[src/rtl/beta_pc_pkg.sv]
// Shared constants for the Beta program-counter sequencer: PCSEL encodings
// and default trap/reset vectors.
package beta_pc_pkg;

  localparam logic [2:0] PCSEL_INC   = 3'd0;
  localparam logic [2:0] PCSEL_BR    = 3'd1;
  localparam logic [2:0] PCSEL_JMP   = 3'd2;
  localparam logic [2:0] PCSEL_ILLOP = 3'd3;
  localparam logic [2:0] PCSEL_XADR  = 3'd4;

  localparam logic [31:0] DEF_RESET_VEC = 32'h8000_0000;
  localparam logic [31:0] DEF_ILLOP_VEC = 32'h8000_0004;
  localparam logic [31:0] DEF_XADR_VEC  = 32'h8000_0008;

  // Codes 5-7 are undefined and behave exactly like ILLOP.
  function automatic logic is_illop_sel(logic [2:0] sel);
    return (sel == PCSEL_ILLOP) || (sel > PCSEL_XADR);
  endfunction

endpackage

[src/rtl/pc_seq_unit_if.sv]
// Control-unit-facing bundle of the PC sequencer: PC select inputs, interrupt
// request and the registered/combinational PC outputs.
interface pc_seq_unit_if #(
  parameter int unsigned PC_W  = 32,
  parameter int unsigned OFF_W = 16,
  parameter int unsigned CNT_W = 32
) ();

  logic             stall;
  logic [2:0]       PCSEL;
  logic [OFF_W-1:0] offset;
  logic [PC_W-1:0]  jump_addr;
  logic             irq;
  logic [PC_W-1:0]  PC;
  logic [PC_W-1:0]  PC_PLUS_4;
  logic             irq_taken;
  logic             irq_pending;
  logic [CNT_W-1:0] adv_count;

  modport master (
    output stall, PCSEL, offset, jump_addr, irq,
    input  PC, PC_PLUS_4, irq_taken, irq_pending, adv_count
  );

  modport slave (
    input  stall, PCSEL, offset, jump_addr, irq,
    output PC, PC_PLUS_4, irq_taken, irq_pending, adv_count
  );

endinterface

[src/rtl/pc_irq_latch.sv]
// Interrupt front end: rising-edge detect on irq, sticky pending flag, and the
// supervisor/stall/ILLOP mask that decides when the trap is actually taken.
module pc_irq_latch
  import beta_pc_pkg::*;
(
  input  logic       clk,
  input  logic       RESET,
  input  logic       irq,
  input  logic       stall,
  input  logic       pc_msb,
  input  logic [2:0] pcsel,
  output logic       irq_pending,
  output logic       irq_taken
);

  logic irq_d_q;
  logic pend_q;
  logic pend_d;
  logic irq_edge;

  assign irq_edge  = irq & ~irq_d_q;
  // ILLOP has priority, so a colliding pending interrupt must survive it.
  assign irq_taken = pend_q & ~pc_msb & ~stall & ~RESET & ~is_illop_sel(pcsel);

  always_comb begin
    pend_d = irq_edge | (pend_q & ~irq_taken);
  end

  always_ff @(posedge clk) begin
    if (RESET) begin
      irq_d_q <= 1'b0;
      pend_q  <= 1'b0;
    end else begin
      irq_d_q <= irq;
      pend_q  <= pend_d;
    end
  end

  assign irq_pending = pend_q;

endmodule

[src/rtl/pc_seq_unit.sv]
// Beta program-counter sequencer: next-PC selection with stall, traps and
// supervisor-bit protection, plus a counter of PC advances.
module pc_seq_unit
  import beta_pc_pkg::*;
#(
  parameter int unsigned     PC_W      = 32,
  parameter int unsigned     OFF_W     = 16,
  parameter int unsigned     CNT_W     = 32,
  parameter logic [PC_W-1:0] RESET_VEC = DEF_RESET_VEC,
  parameter logic [PC_W-1:0] ILLOP_VEC = DEF_ILLOP_VEC,
  parameter logic [PC_W-1:0] XADR_VEC  = DEF_XADR_VEC
) (
  input logic          clk,
  input logic          RESET,
  pc_seq_unit_if.slave bus
);

  localparam int unsigned LoW = PC_W - 1;

  logic [PC_W-1:0]  pc_q, pc_d;
  logic [CNT_W-1:0] cnt_q, cnt_d;
  logic [LoW-1:0]   pc_inc;
  logic [LoW-1:0]   off_words;
  logic [LoW-1:0]   br_low;
  logic [PC_W-1:0]  jmp_tgt;
  logic             irq_taken;
  logic             irq_pending;

  pc_irq_latch u_irq (
    .clk         (clk),
    .RESET       (RESET),
    .irq         (bus.irq),
    .stall       (bus.stall),
    .pc_msb      (pc_q[PC_W-1]),
    .pcsel       (bus.PCSEL),
    .irq_pending (irq_pending),
    .irq_taken   (irq_taken)
  );

  // Low bits only: the supervisor bit never takes a carry.
  assign pc_inc    = pc_q[LoW-1:0] + LoW'(4);
  assign off_words = {{(LoW - OFF_W){bus.offset[OFF_W-1]}}, bus.offset};
  assign br_low    = pc_inc + {off_words[LoW-3:0], 2'b00};
  // A jump may leave supervisor mode but can never enter it.
  assign jmp_tgt   = {pc_q[PC_W-1] & bus.jump_addr[PC_W-1], bus.jump_addr[PC_W-2:2], 2'b00};

  always_comb begin
    pc_d  = pc_q;
    cnt_d = cnt_q;
    if (!bus.stall) begin
      cnt_d = cnt_q + CNT_W'(1);
      if (is_illop_sel(bus.PCSEL)) begin
        pc_d = ILLOP_VEC;
      end else if (irq_taken || (bus.PCSEL == PCSEL_XADR)) begin
        pc_d = XADR_VEC;
      end else begin
        unique case (bus.PCSEL)
          PCSEL_BR:  pc_d = {pc_q[PC_W-1], br_low};
          PCSEL_JMP: pc_d = jmp_tgt;
          default:   pc_d = {pc_q[PC_W-1], pc_inc};
        endcase
      end
    end
  end

  always_ff @(posedge clk) begin
    if (RESET) begin
      pc_q  <= RESET_VEC;
      cnt_q <= '0;
    end else begin
      pc_q  <= pc_d;
      cnt_q <= cnt_d;
    end
  end

  assign bus.PC          = pc_q;
  assign bus.PC_PLUS_4   = {pc_q[PC_W-1], pc_inc};
  assign bus.irq_taken   = irq_taken;
  assign bus.irq_pending = irq_pending;
  assign bus.adv_count   = cnt_q;

endmodule

[src/flat_wrapper.sv]
// flat-port wrapper written by rule: the top's interface ports become plain ports
module pc_seq_unit_flat import beta_pc_pkg::*;
#(
  parameter int unsigned     PC_W      = 32,
  parameter int unsigned     OFF_W     = 16,
  parameter int unsigned     CNT_W     = 32,
  parameter logic [PC_W-1:0] RESET_VEC = DEF_RESET_VEC,
  parameter logic [PC_W-1:0] ILLOP_VEC = DEF_ILLOP_VEC,
  parameter logic [PC_W-1:0] XADR_VEC  = DEF_XADR_VEC
)
  (clk, RESET, bus_stall, bus_PCSEL, bus_offset, bus_jump_addr, bus_irq, bus_PC, bus_PC_PLUS_4, bus_irq_taken, bus_irq_pending, bus_adv_count);
  pc_seq_unit_if #(.PC_W(PC_W), .OFF_W(OFF_W), .CNT_W(CNT_W)) bus_i ();
  input logic clk;
  input logic RESET;
  input wire logic [$bits(bus_i.stall)-1:0] bus_stall;
  input wire logic [$bits(bus_i.PCSEL)-1:0] bus_PCSEL;
  input wire logic [$bits(bus_i.offset)-1:0] bus_offset;
  input wire logic [$bits(bus_i.jump_addr)-1:0] bus_jump_addr;
  input wire logic [$bits(bus_i.irq)-1:0] bus_irq;
  output wire logic [$bits(bus_i.PC)-1:0] bus_PC;
  output wire logic [$bits(bus_i.PC_PLUS_4)-1:0] bus_PC_PLUS_4;
  output wire logic [$bits(bus_i.irq_taken)-1:0] bus_irq_taken;
  output wire logic [$bits(bus_i.irq_pending)-1:0] bus_irq_pending;
  output wire logic [$bits(bus_i.adv_count)-1:0] bus_adv_count;
  assign bus_i.stall = bus_stall;
  assign bus_i.PCSEL = bus_PCSEL;
  assign bus_i.offset = bus_offset;
  assign bus_i.jump_addr = bus_jump_addr;
  assign bus_i.irq = bus_irq;
  assign bus_PC = bus_i.PC;
  assign bus_PC_PLUS_4 = bus_i.PC_PLUS_4;
  assign bus_irq_taken = bus_i.irq_taken;
  assign bus_irq_pending = bus_i.irq_pending;
  assign bus_adv_count = bus_i.adv_count;
  pc_seq_unit #(.PC_W(PC_W), .OFF_W(OFF_W), .CNT_W(CNT_W), .RESET_VEC(RESET_VEC), .ILLOP_VEC(ILLOP_VEC), .XADR_VEC(XADR_VEC)) u_core (.clk(clk), .RESET(RESET), .bus(bus_i));
endmodule
[config.mk]
export PLATFORM = ihp-sg13g2
export DESIGN_NAME = pc_seq_unit_flat
export DESIGN_NICKNAME = d
export VERILOG_FILES = /design/src/rtl/beta_pc_pkg.sv /design/src/rtl/pc_seq_unit_if.sv /design/src/rtl/pc_irq_latch.sv /design/src/rtl/pc_seq_unit.sv /design/src/flat_wrapper.sv
export SDC_FILE = /design/constraint.sdc
export NUM_CORES = 1
export LEC_CHECK = 0
export CAP_MARGIN = 5
export CORE_MARGIN = 22
export CORE_UTILIZATION = 45
export DETAILED_ROUTE_END_ITERATION = 12
export DONT_BUFFER_PORTS = 1
export PLACE_DENSITY = 0.69
export RECOVER_POWER = 25
export SLEW_MARGIN = 0
export SYNTH_ARGS = -nofsm -noshare
export SYNTH_HDL_FRONTEND = slang
export SYNTH_SLANG_ARGS = --single-unit
[constraint.sdc]
create_clock -name clk -period 5.95 [get_ports clk]
set_input_delay 0.8925 -clock clk [delete_from_list [all_inputs] [get_ports clk]]
set_output_delay 0.8925 -clock clk [all_outputs]
set_load 0.02 [all_outputs]
==> results.json, run 1 <==
{
  "vias": 6110,
  "power.leakage_uw": 0.8285,
  "core_area_um2": 24470,
  "ys_ff_latch": 64,
  "portBuffers": 0,
  "finalSetupViolations": 0,
  "drt-total-wl_um": 28290,
  "post_dp_cell_area_um2": 11180,
  "outcome": "complete, but fails checks",
  "wl_metal4_um": 1038,
  "drv_slew": 0,
  "cts_sinks": 64,
  "rsz0062_at_grt": "no",
  "cp_max_fo": 8,
  "finalHoldViolCount": 0,
  "place.gp.congestion": 0.5372,
  "worstPathArrival_ps": 2600,
  "grt_pass1_vias": 5861,
  "area_growth_pct": 5.589,
  "wl_metal2_um": 14300,
  "ir_worst_vdd_v": 0.004385,
  "drv_fanout": 1,
  "antenna_found_initial": 0,
  "slowest_stage": "dfrbpq_1",
  "cts_made_buffers": 17,
  "layout_common_cells": "nand2_1, o21ai_1, nor2_1",
  "grt_first_pass_wirelength_um": 42530,
  "layout_min_cycle_time_ps": 3497,
  "ioPinCount": 153,
  "cts_buffer_depth": 2,
  "ys_seq_area_frac": 0.2775,
  "ant_nets": 0,
  "criticalPathCategory": "register to output port",
  "grt_max_degree": 65,
  "grt_overflow": 0,
  "critPathRequiredTime_ps": 5060,
  "initial_core_util": 0.4616,
  "max_freq_mhz": 285.9,
  "slew_headroom": 0.8229,
  "drtPass1Iterations": 4,
  "ctsResizeCount": 0,
  "die_h_um": 202.5,
  "dp.cells": 907,
  "cts-root-buf": "buf_8",
  "cts_setup_buffers": 0,
  "worstMarginPinSlew_ps": 444.0,
  "drt_iter0_drc": 514,
  "min_path_type": "register to register",
  "grtUsageTotal": 0.09080,
  "final_util": 0.4874,
  "yosysWarnings": 1,
  "rows": 41,
  "wl_per_cell_um": 30.62,
  "fin_setup_tns_ps": 0,
  "cts.hold.buffers_added": 0,
  "finalNetCount": 981,
  "tritoncts": "done",
  "fin_area_um2": 11930,
  "avgViaCountPerCell": 6.613,
  "wl_metal3_um": 12900,
  "die-area_um2": 40990,
  "synth_cell_types": 40,
  "violations": "fanout limit",
  "synthCells": 899,
  "cpLargestDelayFamily": "simple AND/OR/NAND/NOR gates",
  "power_density_nw_per_um2": 105.4,
  "clock_skew_ps": 4.319,
  "layout-drive-gt1-share": 0.03355,
  "taps": 0,
  "crit_path_frequent_cell": "and4_1",
  "die_x_um": 202.5,
  "insertion_delay_ps": 290,
  "timing.max_cap.violations": 0,
  "final_common_cell": "nand2_1",
  "synthFlopType": "dfrbpq_1",
  "dp_hpwl_um": 22040,
  "worst-path-buf-inv": 0,
  "path_cells": "and4_1, and4_1, and4_1, nand4_1, nor2b_2, nand3_1, xnor2_1",
  "fin_crit_sh": 0.5878,
  "start_kind": "register",
  "syn_area_per_cell_um2": 12.57,
  "synth.cell_area_um2": 11300,
  "drc": 0,
  "clk_transition_reported_paths_ps": 30,
  "setup.worst_path.end_class": "output port",
  "fin_cells": 924,
  "antenna_cells": 0,
  "h-tree-depth": 4,
  "slowest_delay_ps": 350
}
## cell usage after synthesis (15+ instances only)
library cell  instances  area (um2)
nand2_1              84       609.6
o21ai_1              81       734.8
nor2_1               80       580.6
buf_1                69       500.8
a21oi_1              67       607.8
dfrbpq_1             64        3135
xnor2_1              55       798.3
inv_1                50       272.2
nor3_1               34       308.4
a22oi_1              29       314.6
nand3_1              29       263.1
xor2_1               28       406.4
and2_1               27       244.9
a221oi_1             24       348.4
a21o_1               20       254.0
and4_1               19       275.8
nand4_1              18       196.0
nor2b_1              17       154.2
or2_1                15       136.1
## power by group
part | switching, uW | internal, uW
clock | 161 | 401
combinational | 62.5 | 35.2
sequential | 6.99 | 589
total | 231 | 1030
## layer usage
layer / vias to the layer above / track usage / part of all wire
Metal1: 3106 / - / -
Metal2: 2847 / 0.2221 / 0.51
Metal3: 151 / 0.1468 / 0.46
Metal4: 6 / 0.002894 / 0.037
Metal5: - / 0 / 0.0018
## worst paths after layout
check,from,endpoint,slack (ps),depth (start not counted)
worst min register to register,u_core.u_irq.irq_d_q$_SDFF_PP0_,u_core.u_irq.irq_pending$_SDFF_PP0_,340,3
worst max-delay path,u_core.bus.PC[5]$_SDFFE_PP0N_,bus_PC_PLUS_4[30],2450,7
worst min-delay path,u_core.u_irq.irq_d_q$_SDFF_PP0_,u_core.u_irq.irq_pending$_SDFF_PP0_,340,3
worst max register to register,u_core.bus.PC[5]$_SDFFE_PP0N_,u_core.bus.PC[21]$_SDFFE_PP0N_,2940,13
## logic make-up after synthesis
| group | share of synthesized area |
|---|---|
| AOI/OAI and AO/OA | 0.2052 |
| buffers and inverters | 0.09974 |
| muxes | 0.01462 |
| other | 0.001285 |
| DFF | 0.2775 |
| and+or+nand+nor | 0.2950 |
| xor gates and xnor gates | 0.1066 |
## state kept, by name, summed over array words and instances, names as in the netlist
name,count
u_core.bus.adv_count,32
u_core.u_irq.irq_d_q,1
u_core.u_irq.irq_pending,1
u_core.bus.PC,30
## tightest hold or removal path, cell delays in order, from the launching register on
cell and delay (ps):
dfrbpq_1 170, inv_1 30, a22oi_1 70, nor2_1 30
## metrics by stage
| stage | hold WS (ps) | setup WS, ps | total power [uW] |
|---|---|---|---|
| floorplan | 314.8 | 2971 | 690.8 |
| global placement | 325.2 | 2782 | 696.4 |
| detailed placement | 326.5 | 2782 | 697.6 |
| CTS | 335.8 | 2431 | 1268 |
| global route | 342.1 | 2298 | 1301 |
| finish | 336.5 | 2453 | 1257 |
## area by class of cell
cell class,count,area [um2]
inverters,50,272.2
fillers,1496,12540
clock buffers,17,749.3
repair buffers,36,261.3
multi-input cells,689,7018
flip-flops and latches,64,3135
tie cells,68,493.5
Power figures use the tool's default switching activity.
==> run 2, diff against run 1 <==
- PLACE_DENSITY: 0.69 -> 0.71
- clock period: 5.95 -> 3.2 ns (I/O delays scaled with it)
==> results.json, run 2 (synthesis results as in run 1) <==
{
  "initial_core_util": 0.4616,
  "ctsResizeCount": 0,
  "drt-total-wl_um": 28380,
  "slowest_delay_ps": 330,
  "die_x_um": 202.5,
  "h-tree-depth": 4,
  "wl_metal3_um": 13220,
  "portBuffers": 0,
  "power_density_nw_per_um2": 195.1,
  "fin_crit_sh": 0.8902,
  "core_area_um2": 24470,
  "antenna_found_initial": 0,
  "critical_path_depth": 9,
  "cts.hold.buffers_added": 0,
  "violations": "fanout limit",
  "insertion_delay_ps": 290,
  "critPathRequiredTime_ps": 2720,
  "clock_skew_ps": 5.349,
  "place.gp.congestion": 0.5510,
  "multi_input_area_um2": 7018,
  "wl_per_cell_um": 30.42,
  "grt_first_pass_wirelength_um": 42540,
  "slew_headroom": 0.7061,
  "cp_max_fo": 8,
  "criticalPathCategory": "register to output port",
  "power_uw": 2341,
  "finalHoldViolCount": 0,
  "drv_fanout": 1,
  "wl_metal4_um": 1280,
  "rsz0062_at_grt": "no",
  "tritoncts": "done",
  "worstPathArrival_ps": 2370,
  "power.leakage_uw": 0.8229,
  "ir_worst_vdd_v": 0.005718,
  "vias": 6276,
  "die_h_um": 202.5,
  "rows": 41,
  "cpLargestDelayFamily": "simple AND/OR/NAND/NOR gates",
  "dp_hpwl_um": 22110,
  "largest_reg_flops": 32,
  "setup.worst_path.end_class": "output port",
  "post_dp_cell_area_um2": 11240,
  "cts_buffer_depth": 2,
  "grt_pass1_vias": 5872,
  "antenna_cells": 0,
  "final_util": 0.4903,
  "worstMarginPinSlew_ps": 736.9,
  "layout_min_cycle_time_ps": 2848,
  "taps": 0,
  "holdPathStages": 1,
  "drv_slew": 0,
  "avgViaCountPerCell": 6.727,
  "cts_made_buffers": 17,
  "finalNetCount": 990,
  "cts-root-buf": "buf_8",
  "cts_setup_buffers": 0,
  "drt_iter0_drc": 389,
  "grt_max_degree": 65,
  "final_common_cell": "nand2_1",
  "drc": 0,
  "finalSetupViolations": 0,
  "ant_nets": 0,
  "start_kind": "register",
  "min_path_type": "input pin to register",
  "clk_transition_reported_paths_ps": 30,
  "regArea_um2": 3135,
  "layout_common_cells": "nand2_1, o21ai_1, nor2_1",
  "path_cells": "and4_1, and4_1, and4_1, nand4_1, buf_2, nor2b_2, nand2_1, xnor2_1, buf_1",
  "outcome": "complete, but fails checks",
  "wl_metal2_um": 13890,
  "max_freq_mhz": 351.1,
  "r2r_cells": 13,
  "grt_overflow": 0,
  "worst-path-buf-inv": 2,
  "fin_setup_tns_ps": 0,
  "area_growth_pct": 6.199,
  "timing.max_cap.violations": 0,
  "drtPass1Iterations": 4,
  "cts_sinks": 64,
  "grtUsageTotal": 0.09054,
  "crit_path_frequent_cell": "and4_1",
  "layout-drive-gt1-share": 0.03537,
  "die-area_um2": 40990,
  "ioPinCount": 153,
  "slowest_stage": "dfrbpq_1",
  "fillers": 1503,
  "fin_area_um2": 12000
}
==> run 2: cell count changes in the layout (fill, tap and decap cells not counted) <==
cell   before  now
buf_1      36   43
buf_2       0    2
==> run 2: layout make-up <==
class | count | area share
clock buffer | 17 | 0.06245
inverter | 50 | 0.02268
multi-input combinational | 689 | 0.5849
sequential | 64 | 0.2613
tie | 68 | 0.04113
timing repair buffer | 45 | 0.02752
==> run 2: metal layers <==
| layer | vias to the layer above | share of wire | track usage |
|---|---|---|---|
| Metal4 | 0 | 0.045 | 0.0003215 |
| Metal1 | 3127 | - | - |
| Metal2 | 2922 | 0.49 | 0.2213 |
| Metal3 | 227 | 0.47 | 0.1484 |
| Metal5 | - | 0 | 0 |
==> run 2: metrics by stage <==
stage                     cells  hold slack, ps  worst slack [ps]
after floorplan             965           314.8             633.7
after global placement      914           323.0             427.5
after detailed placement    914           326.5             428.5
after CTS                   931           256.4             151.1
after global routing        933           263.3             168.2
final                       933           249.0             351.5
==> run 2: worst register-to-register path, stage delays in order (launching register included) <==
cell,delay (ps)
dfrbpq_1,330
and4_1,320
and4_1,260
and4_1,320
xnor2_1,230
inv_1,240
nand4_1,210
nor3_1,170
nand2_1,110
nor3_1,100
a21oi_1,110
xnor2_1,120
a221oi_1,150
nor3_1,60
==> run 2: final timing paths <==
path | startpoint | endpoint | slack (ps)
max | u_core.bus.PC[5]$_SDFFE_PP0N_ | bus_PC_PLUS_4[29] | 350
min | RESET | u_core.bus.PC[18]$_SDFFE_PP0N_ | 250
max reg2reg | u_core.bus.PC[5]$_SDFFE_PP0N_ | u_core.bus.PC[29]$_SDFFE_PP0N_ | 360
min reg2reg | u_core.u_irq.irq_d_q$_SDFF_PP0_ | u_core.u_irq.irq_pending$_SDFF_PP0_ | 330
==> run 2: report_power, final <==
group	internal [uW]	switching (uW)
clock network	746	303
registers	1100	13.9
logic	66.0	116
total	1910	433
==> run 3, diff against run 2 <==
==> constraint.sdc (replaced) <==
create_clock -name clk -period 3.2 [get_ports clk]
set_input_delay 0.64 -clock clk [delete_from_list [all_inputs] [get_ports clk]]
set_output_delay 0.64 -clock clk [all_outputs]
set_load 0.02 [all_outputs]
==> results.json, run 3 (synthesis results as in run 1) <==
{
  "outcome": "complete, but fails checks",
  "violations": "fanout limit",
  "h-tree-depth": 4,
  "portBuffers": 0,
  "grt_first_pass_wirelength_um": 42420,
  "start_kind": "register",
  "clock_skew_ps": 13.77,
  "antenna_found_initial": 0,
  "layout_common_cells": "nand2_1, o21ai_1, nor2_1",
  "dp_hpwl_um": 22350,
  "holdPathStages": 3,
  "cts_buffer_depth": 2,
  "worstPathArrival_ps": 2270,
  "drv_slew": 0,
  "die_x_um": 202.5,
  "area_growth_pct": 6.520,
  "min_path_type": "register to register",
  "criticalPathCategory": "register to output port",
  "drt_iter0_drc": 474,
  "core_area_um2": 24470,
  "ant_nets": 0,
  "hold_slack_ps": 334.9,
  "finalHoldViolCount": 0,
  "grt_pass1_vias": 6013,
  "final_common_cell": "nand2_1",
  "rsz0062_at_grt": "no",
  "antenna_cells": 0,
  "fin_cells": 938,
  "clk_transition_reported_paths_ps": 30,
  "drc": 0,
  "die_h_um": 202.5,
  "rows": 41,
  "cts.hold.buffers_added": 0,
  "drt-total-wl_um": 28590,
  "ctsResizeCount": 0,
  "largest_reg_flops": 32,
  "insertion_delay_ps": 300,
  "finalNetCount": 995,
  "ioPinCount": 153,
  "ir_worst_vdd_v": 0.003465,
  "tritoncts": "done",
  "finalSetupViolations": 0,
  "grt_overflow": 0,
  "setup.worst_path.end_class": "output port",
  "cts_setup_buffers": 0,
  "layout-drive-gt1-share": 0.03518,
  "vias": 6244,
  "cts_sinks": 64,
  "slew_headroom": 0.8436,
  "wl_per_cell_um": 30.48,
  "power_density_nw_per_um2": 194.4,
  "power.leakage_uw": 0.8211,
  "initial_core_util": 0.4616,
  "taps": 0,
  "worstMarginPinSlew_ps": 392.2,
  "fin_setup_tns_ps": 0,
  "layout_min_cycle_time_ps": 2911,
  "grtUsageTotal": 0.09096,
  "die-area_um2": 40990,
  "cp_max_fo": 8,
  "cts_made_buffers": 17,
  "fin_crit_sh": 0.9097,
  "timing.max_cap.violations": 0,
  "grt_max_degree": 65,
  "fillers": 1504,
  "avgViaCountPerCell": 6.657,
  "critPathRequiredTime_ps": 2560,
  "max_freq_mhz": 343.5,
  "dp.cells": 919,
  "place.gp.congestion": 0.5509,
  "drv_fanout": 1,
  "cts-root-buf": "buf_8",
  "drtPass1Iterations": 4,
  "r2r_cells": 14
}
run 3: final cells by class:
class	count	area [um2]	share of cell area
multi-input combinational	689	7018	0.5831
sequential	64	3135	0.2605
clock buffer	17	749.3	0.06226
inverter	50	272.2	0.02261
tie	68	493.5	0.04101
timing repair buffer	50	366.5	0.03045
run 3: critical path, stage by stage (launching register included):
cell      delay (ps)
dfrbpq_1         320
and4_1           310
nand4_1          310
nor4_2           290
nand4_1          350
xor2_1           220
inv_1            170
run 3: worst paths after layout:
check,from,to,slack (ps)
max reg2reg,u_core.bus.PC[5]$_SDFFE_PP0N_,u_core.bus.PC[29]$_SDFFE_PP0N_,330
min,u_core.u_irq.irq_d_q$_SDFF_PP0_,u_core.u_irq.irq_pending$_SDFF_PP0_,330
min reg2reg,u_core.u_irq.irq_d_q$_SDFF_PP0_,u_core.u_irq.irq_pending$_SDFF_PP0_,330
max,u_core.bus.PC[5]$_SDFFE_PP0N_,bus_PC_PLUS_4[27],290
run 3: power by group:
part | switching, uW | internal [uW] | total, uW
Clock | 300 | 747 | 1050
Sequential | 13.8 | 1100 | 1110
Combinational | 117 | 65.8 | 183
run 3: routing by layer:
| metal | share of wire | wire (um) | track usage |
|---|---|---|---|
| Metal4 | 0.040 | 1146 | 0.0008574 |
| Metal5 | 0.00056 | 16 | 0 |
| Metal2 | 0.50 | 14260 | 0.2212 |
| Metal3 | 0.46 | 13170 | 0.1496 |
run 3: per-stage QoR:
stage	power, uW	worst slack, ps	util	area (um2)
6_report	2339	289.0	0.4917	12030
5_1_grt	2410	99.33	0.4917	12030
4_1_cts	2354	131.1	0.4912	12020
3_5_place_dp	1297	352.7	0.4606	11270
3_3_place_gp	1295	398.9	0.4606	11270
2_1_floorplan	1284	473.7	-	11780
